File: config.mk
export PLATFORM = asap7
export DESIGN_NAME = slot_scanner
export DESIGN_NICKNAME = d
export VERILOG_FILES = /design/src/rtl/slot_scanner.sv
export SDC_FILE = /design/constraint.sdc
export NUM_CORES = 1
export LEC_CHECK = 0
export BUFFER_PORTS_ARGS = -buffer_cell BUFx3_ASAP7_75t_R
export CORE_ASPECT_RATIO = 0.75
export CORE_MARGIN = 1
export CORE_UTILIZATION = 40
export CORNER = WC
export DETAILED_ROUTE_END_ITERATION = 12
export PLACE_DENSITY = 0.65
export SLEW_MARGIN = 20
export SYNTH_ARGS = -nofsm -noshare
export SYNTH_HDL_FRONTEND = slang
export SYNTH_SLANG_ARGS = --single-unit
File: constraint.sdc
# times in ps, capacitances in fF
create_clock -name clk -period 920 [get_ports clk]
set_input_delay 0 -clock clk [delete_from_list [all_inputs] [get_ports clk]]
set_output_delay 0 -clock clk [all_outputs]
set_load 10 [all_outputs]
File: src/rtl/slot_scanner.sv
// Parking-slot scanner: synchronizes and debounces slot sensors, then
// counts occupied/free slots in a serial scan started by each tick.
//
// Ports:
//   clk    - system clock, rising edge
//   rst    - asynchronous active-high reset
//   sensor - raw slot sensors (1 = busy), asynchronous to clk
//   tick   - one-clk sample-enable pulse
//   free   - registered free-slot count
//   busy   - registered occupied-slot count
//   valid  - one-clk pulse in the cycle after free/busy update
//   full   - registered, high when free == 0
module slot_scanner #(
   parameter int N_SLOTS   = 9,
   parameter int DEB_TICKS = 4
) (
   input  logic               clk,
   input  logic               rst,
   input  logic [N_SLOTS-1:0] sensor,
   input  logic               tick,
   output logic [3:0]         free,
   output logic [3:0]         busy,
   output logic               valid,
   output logic               full
);

   localparam logic [3:0] NS       = 4'(N_SLOTS);
   localparam logic [3:0] LAST_IDX = 4'(N_SLOTS - 1);
   localparam logic [3:0] DEB_LAST = 4'(DEB_TICKS - 1);

   typedef enum logic [1:0] {
      IDLE    = 2'd0,
      SCAN    = 2'd1,
      PUBLISH = 2'd2
   } state_t;

   // synchronizer and debounce state
   logic [N_SLOTS-1:0] sync1_q, sync1_d;
   logic [N_SLOTS-1:0] sync2_q, sync2_d;
   logic [N_SLOTS-1:0] deb_q, deb_d;
   logic [3:0]         cnt_q [N_SLOTS];
   logic [3:0]         cnt_d [N_SLOTS];

   // scan FSM state
   state_t     st_q, st_d;
   logic [3:0] idx_q, idx_d;
   logic [3:0] acc_q, acc_d;
   logic       pend_q, pend_d;
   logic       upd_q, upd_d;
   logic [3:0] free_q, free_d;
   logic [3:0] busy_q, busy_d;
   logic       full_q, full_d;
   logic       valid_q, valid_d;
   logic       sel_bit;

   always_comb begin
      sync1_d = sensor;
      sync2_d = sync1_q;
      deb_d   = deb_q;
      for (int i = 0; i < N_SLOTS; i++) begin
         cnt_d[i] = cnt_q[i];
      end
      if (tick) begin
         for (int i = 0; i < N_SLOTS; i++) begin
            if (sync2_q[i] == deb_q[i]) begin
               cnt_d[i] = 4'd0;
            end else if (cnt_q[i] == DEB_LAST) begin
               // DEB_TICKS-th consecutive disagreement: accept change
               deb_d[i] = ~deb_q[i];
               cnt_d[i] = 4'd0;
            end else begin
               cnt_d[i] = cnt_q[i] + 4'd1;
            end
         end
      end
   end

   always_ff @(posedge clk or posedge rst) begin
      if (rst) begin
         sync1_q <= '0;
         sync2_q <= '0;
         deb_q   <= '0;
         for (int i = 0; i < N_SLOTS; i++) begin
            cnt_q[i] <= 4'd0;
         end
      end else begin
         sync1_q <= sync1_d;
         sync2_q <= sync2_d;
         deb_q   <= deb_d;
         for (int i = 0; i < N_SLOTS; i++) begin
            cnt_q[i] <= cnt_d[i];
         end
      end
   end

   // debounced bit at the current scan index
   always_comb begin
      sel_bit = 1'b0;
      for (int i = 0; i < N_SLOTS; i++) begin
         if (idx_q == 4'(i)) begin
            sel_bit = deb_q[i];
         end
      end
   end

   always_comb begin
      st_d    = st_q;
      idx_d   = idx_q;
      acc_d   = acc_q;
      pend_d  = pend_q;
      free_d  = free_q;
      busy_d  = busy_q;
      full_d  = full_q;
      upd_d   = 1'b0;
      // valid trails the output update by one cycle
      valid_d = upd_q;
      unique case (st_q)
         IDLE: begin
            if (tick) begin
               st_d   = SCAN;
               idx_d  = 4'd0;
               acc_d  = 4'd0;
               pend_d = 1'b0;
            end
         end
         SCAN: begin
            acc_d = acc_q + {3'b000, sel_bit};
            idx_d = idx_q + 4'd1;
            if (tick) begin
               pend_d = 1'b1;
            end
            if (idx_q == LAST_IDX) begin
               st_d = PUBLISH;
            end
         end
         PUBLISH: begin
            busy_d = acc_q;
            free_d = NS - acc_q;
            full_d = (acc_q == NS);
            upd_d  = 1'b1;
            // a tick arriving right now counts as pending
            if (pend_q || tick) begin
               st_d   = SCAN;
               idx_d  = 4'd0;
               acc_d  = 4'd0;
               pend_d = 1'b0;
            end else begin
               st_d = IDLE;
            end
         end
         default: begin
            st_d = IDLE;
         end
      endcase
   end

   always_ff @(posedge clk or posedge rst) begin
      if (rst) begin
         st_q    <= IDLE;
         idx_q   <= 4'd0;
         acc_q   <= 4'd0;
         pend_q  <= 1'b0;
         upd_q   <= 1'b0;
         free_q  <= NS;
         busy_q  <= 4'd0;
         full_q  <= 1'b0;
         valid_q <= 1'b0;
      end else begin
         st_q    <= st_d;
         idx_q   <= idx_d;
         acc_q   <= acc_d;
         pend_q  <= pend_d;
         upd_q   <= upd_d;
         free_q  <= free_d;
         busy_q  <= busy_d;
         full_q  <= full_d;
         valid_q <= valid_d;
      end
   end

   assign free  = free_q;
   assign busy  = busy_q;
   assign full  = full_q;
   assign valid = valid_q;

endmodule

==> out/qor_table.md <==
| Group | Item | Value |
|---|---|---|
| routing | Avg WL per Cell | 1.47 µm |
| sta | Post-layout min period | 428 ps |
| placement | Pre-CTS setup slack | 498 ps |
| yosys | Post-synthesis instance area | 59.1 µm² |
| yosys | List of most frequent post-synthesis cells | DFFASRHQNx1_ASAP7_75t_R, INVx1_ASAP7_75t_R, AND3x1_ASAP7_75t_R, AND2x2_ASAP7_75t_R, NOR2x1_ASAP7_75t_R |
| yosys | Top flip-flop cell by instance count after synthesis | DFFASRHQNx1_ASAP7_75t_R |
| global route | Pin count of the biggest net entering global routing | 36 |
| clocking | Clock tree from TritonCTS | built |
| critical path | Critical-path cell with the highest stage delay | DFFASRHQNx1_ASAP7_75t_R |
| routing | Number of remaining DRC errors | 0 |
| layout | Area Growth Syn to Fin | 21.8% |
| critical path | Worst path max stage delay | 133 ps |
| yosys | Share of the synthesized area in the top cell type | 53.9% |
| layout | Area of all sequential standard cells | 31.8 µm² |
| critical path | Category of the most critical setup path | reg2reg |
| placement | Detailed Place HPWL | 619 µm |
| sta | Hold_ws | 4.99 ps |
| yosys | Sequential fraction of the synthesis area | 53.9% |
| pwr | Worst vdd ir | 0.00158 V |
| global route | Via count of the first global-routing pass | 3609 |
| floorplanning | Die Footprint | 201 µm² |
| clocking | Clock buffers created by TritonCTS | 9 |
| sta | Final count of pins violating max slew | 0 |
| sta | Achievable Freq | 2340 MHz |
| layout | Finished layout cell area | 72.0 µm² |
| floorplanning | Core Area | 143 µm² |
| critical path | Buf+Inv Stages, Crit Path | 0 |
| critical path | Required time reported for the critical path endpoint | 1007 ps |
| routing | Number of vias per cell | 6.00 |
| clocking | Number of gates resized after cts | 0 |
| floorplanning | Starting Density | 41.2% |
| yosys | Post-synth top area cell | DFFASRHQNx1_ASAP7_75t_R |
| global route | GRT Overall Usage | 6.05% |
| critical path | Kind of start point of the critical path | flip-flop |
| critical path | Data arrival time of the critical path | 515 ps |
| yosys | Distinct cell type count of the synthesized netlist | 30 |
| layout | Area used by multi-input combinational logic | 23.8 µm² |
| placement | Post-Place Cell Area | 66.0 µm² |
| layout | Fraction of final layout cells with drive strength greater than 1 | 30.4% |
| yosys | Mean cell area of the mapped netlist | 0.152 µm² |
| clocking | Clock input transition at the sequential cells of the worst setup and hold paths | 40 ps |
| routing | Number of DRC violations after detailed-routing iteration 0 | 30 |
| critical path | Family with the most delay on the worst path | compound AO/OA/AOI/OAI gates |
| clocking | Clock Tree Buf Depth | 2 |
| sta | Max_slew headroom | 33.0% |
| floorplanning | Die Width | 16.0 µm |
| sta | Period Utilization, post-route | 46.5% |
| yosys | Number of warning messages in the yosys log | 1 |
| routing | Detail Route Antenna Nets | 0 |
| global route | First-pass GRT wire length | 1580 µm |
| critical path | Max FO, Critical Path | 8 |
| pwr | Final Power | 0.313 mW |
| sta | Number of endpoints failing setup at the final stage | 0 |
| routing | Routed wire length | 923 µm |
| floorplanning | IO Count | 22 |
| sta | RSZ-0062 raised after global routing | false |
| clocking | H-tree level count | 3 |
| clocking | Root Buffer | BUFx4_ASAP7_75t_R |
| placement | RePlAce Congestion | 0.527 |
| routing | Detailed-route via count | 3766 |
| job | Max capacitance violation total | 0 |
| sta | Post-route clock skew | 6.51 ps |
| global route | Residual overflow from global routing | 0 |
| placement | Number of port buffers | 21 |
| sta | Setup TNS | 0 ps |
| floorplanning | Number of rows created at floorplan | 38 |
| critical path | Endpoint kind of the worst setup timing path | flip-flop |
| yosys | Leading cell types by total area after synthesis | DFFASRHQNx1_ASAP7_75t_R, AND3x1_ASAP7_75t_R, OA21x2_ASAP7_75t_R, OAI21x1_ASAP7_75t_R, INVx1_ASAP7_75t_R |
| sta | Final worst slack | 492 ps |
| sta | Slew at the pin closest to its max-slew limit | 214 ps |
| layout | Net count reported at finish | 559 |
| floorplanning | Height of the chip | 12.5 µm |
| sta | Number of hold violations in the final report | 0 |
| clocking | Sinks on Clock Net | 84 |
| yosys | Number of synthesized register bits | 84 |
| critical path | Crit path cell chain | AND2x2 -> AO21x1 -> AO222x2 -> OA22x2 -> OA21x2 -> AO21x2 |
| routing | Detailed Routing Iterations Pass 1 | 4 |
| layout | Total of fill cells in the finished design | 725 |
| yosys | FFs w/ async S/R, synth | 100% |
| pwr | Power Density | 4340 nW/µm² |
| pwr | Leakage dissipation | 663 nW |
| layout | Antenna diode instance count | 0 |
| yosys | Most instantiated library cell after synthesis | DFFASRHQNx1_ASAP7_75t_R |
| clocking | Clock latency reported for the late side of the worst-skew pair | 94 ps |
| yosys | Post-Synthesis Cells | 390 |
| run status | Outcome | finished, final reports clean |
| hold path | Worst Hold Class | in2reg |
[placed cells by master, fill, tap and decap left out, types with 2 or more instances in the layout]
| master | count |
|---|---|
| OAI21x1_ASAP7_75t_R | 21 |
| XNOR2x2_ASAP7_75t_R | 11 |
| AND2x2_ASAP7_75t_R | 25 |
| AO21x2_ASAP7_75t_R | 3 |
| BUFx3_ASAP7_75t_R | 21 |
| DFFASRHQNx1_ASAP7_75t_R | 84 |
| OA21x2_ASAP7_75t_R | 24 |
| BUFx10_ASAP7_75t_R | 3 |
| NAND2x1_ASAP7_75t_R | 22 |
| OR3x1_ASAP7_75t_R | 21 |
| BUFx2_ASAP7_75t_R | 53 |
| AOI21x1_ASAP7_75t_R | 10 |
| AOI211x1_ASAP7_75t_R | 2 |
| OR2x2_ASAP7_75t_R | 3 |
| AND4x1_ASAP7_75t_R | 2 |
| NOR2x1_ASAP7_75t_R | 25 |
| AO32x1_ASAP7_75t_R | 2 |
| AO21x1_ASAP7_75t_R | 24 |
| INVx4_ASAP7_75t_R | 3 |
| TIEHIx1_ASAP7_75t_R | 84 |
| AND3x1_ASAP7_75t_R | 29 |
| INVx1_ASAP7_75t_R | 54 |
| XOR2x2_ASAP7_75t_R | 5 |
| BUFx4_ASAP7_75t_R | 9 |
[power breakdown]
part | switching (mW) | internal (mW)
logic | 0.0644 | 0.0630
registers | 0.0283 | 0.105
clock network | 0.0288 | 0.0229
[through the flow]
step | cells | utilization (%)
2_1_floorplan | 473 | -
3_3_place_gp | 560 | 46.0
3_5_place_dp | 560 | 46.0
4_1_cts | 622 | 49.7
5_1_grt | 628 | 50.2
6_report | 628 | 50.2
[routing by layer]
metal | part of all wire [%] | vias up | wire [µm] | global-route usage, %
M1 | - | 1497 | - | -
M2 | 42 | 2108 | 386 | 13.8
M3 | 49 | 143 | 454 | 12.3
M4 | 6.8 | 18 | 63 | 2.12
M5 | 2.1 | 0 | 19 | 1.44
M6 | 0 | 0 | 0 | 0
M7 | 0 | - | 0 | 0
[worst reg2reg max path: cells and delay by family, from the launching register on]
family           cells  stage delay, ps
AO/OA/AOI/OAI        5             240
flip-flops           1             133
AND/OR/NAND/NOR      1              50
[flip-flops by register name (all words and copies together) (netlist names), 2 cells and up]
register,flops
cnt_q,36
deb_q,9
sync1_q,9
sync2_q,9
acc_q,4
free,4
idx_q,4
busy,3
st_q,2
[cell type report]
| type | count | area share [%] |
|---|---|---|
| Tie cell | 84 | 5.10 |
| Timing Repair Buffer | 75 | 8.38 |
| Multi-Input combinational cell | 237 | 33.1 |
| Clock buffer | 12 | 1.90 |
| Tap cell | 76 | 3.08 |
| Clock inverter | 4 | 0.789 |
| Inverter | 56 | 3.48 |
| Sequential cell | 84 | 44.2 |
[timing repair]
item / 4_1_cts / 5_1_grt
setup buffers: 0 / 0
hold buffers: 46 / 4
hold endpoints to repair: 68 / 4
[worst paths after layout]
path	start	endpoint	slack (ps)	cells after the start
setup / recovery	idx_q[0]	acc_q[1]	492	6
hold / removal	sensor[8]	sync1_q[8]	5	5
setup reg to reg	idx_q[0]	acc_q[1]	492	6
hold reg to reg	sync1_q[5]	sync2_q[5]	65	1
max in group asynchronous	rst	cnt_q[27]	735	7
min in group asynchronous	rst	cnt_q[1]	22	6
[cells by family (layout without fill, tap and decap cells)]
kind of cell    after synthesis  count (layout)  share of synthesized area [%]
buf+inv                      68             147                           5.77
compound gates               89              89                           16.1
flops                        84              84                           53.9
other cells                   1              84                         0.0740
simple gates                132             132                           19.9
xor+xnor                     16              16                           4.34
Power figures use the tool's default switching activity.
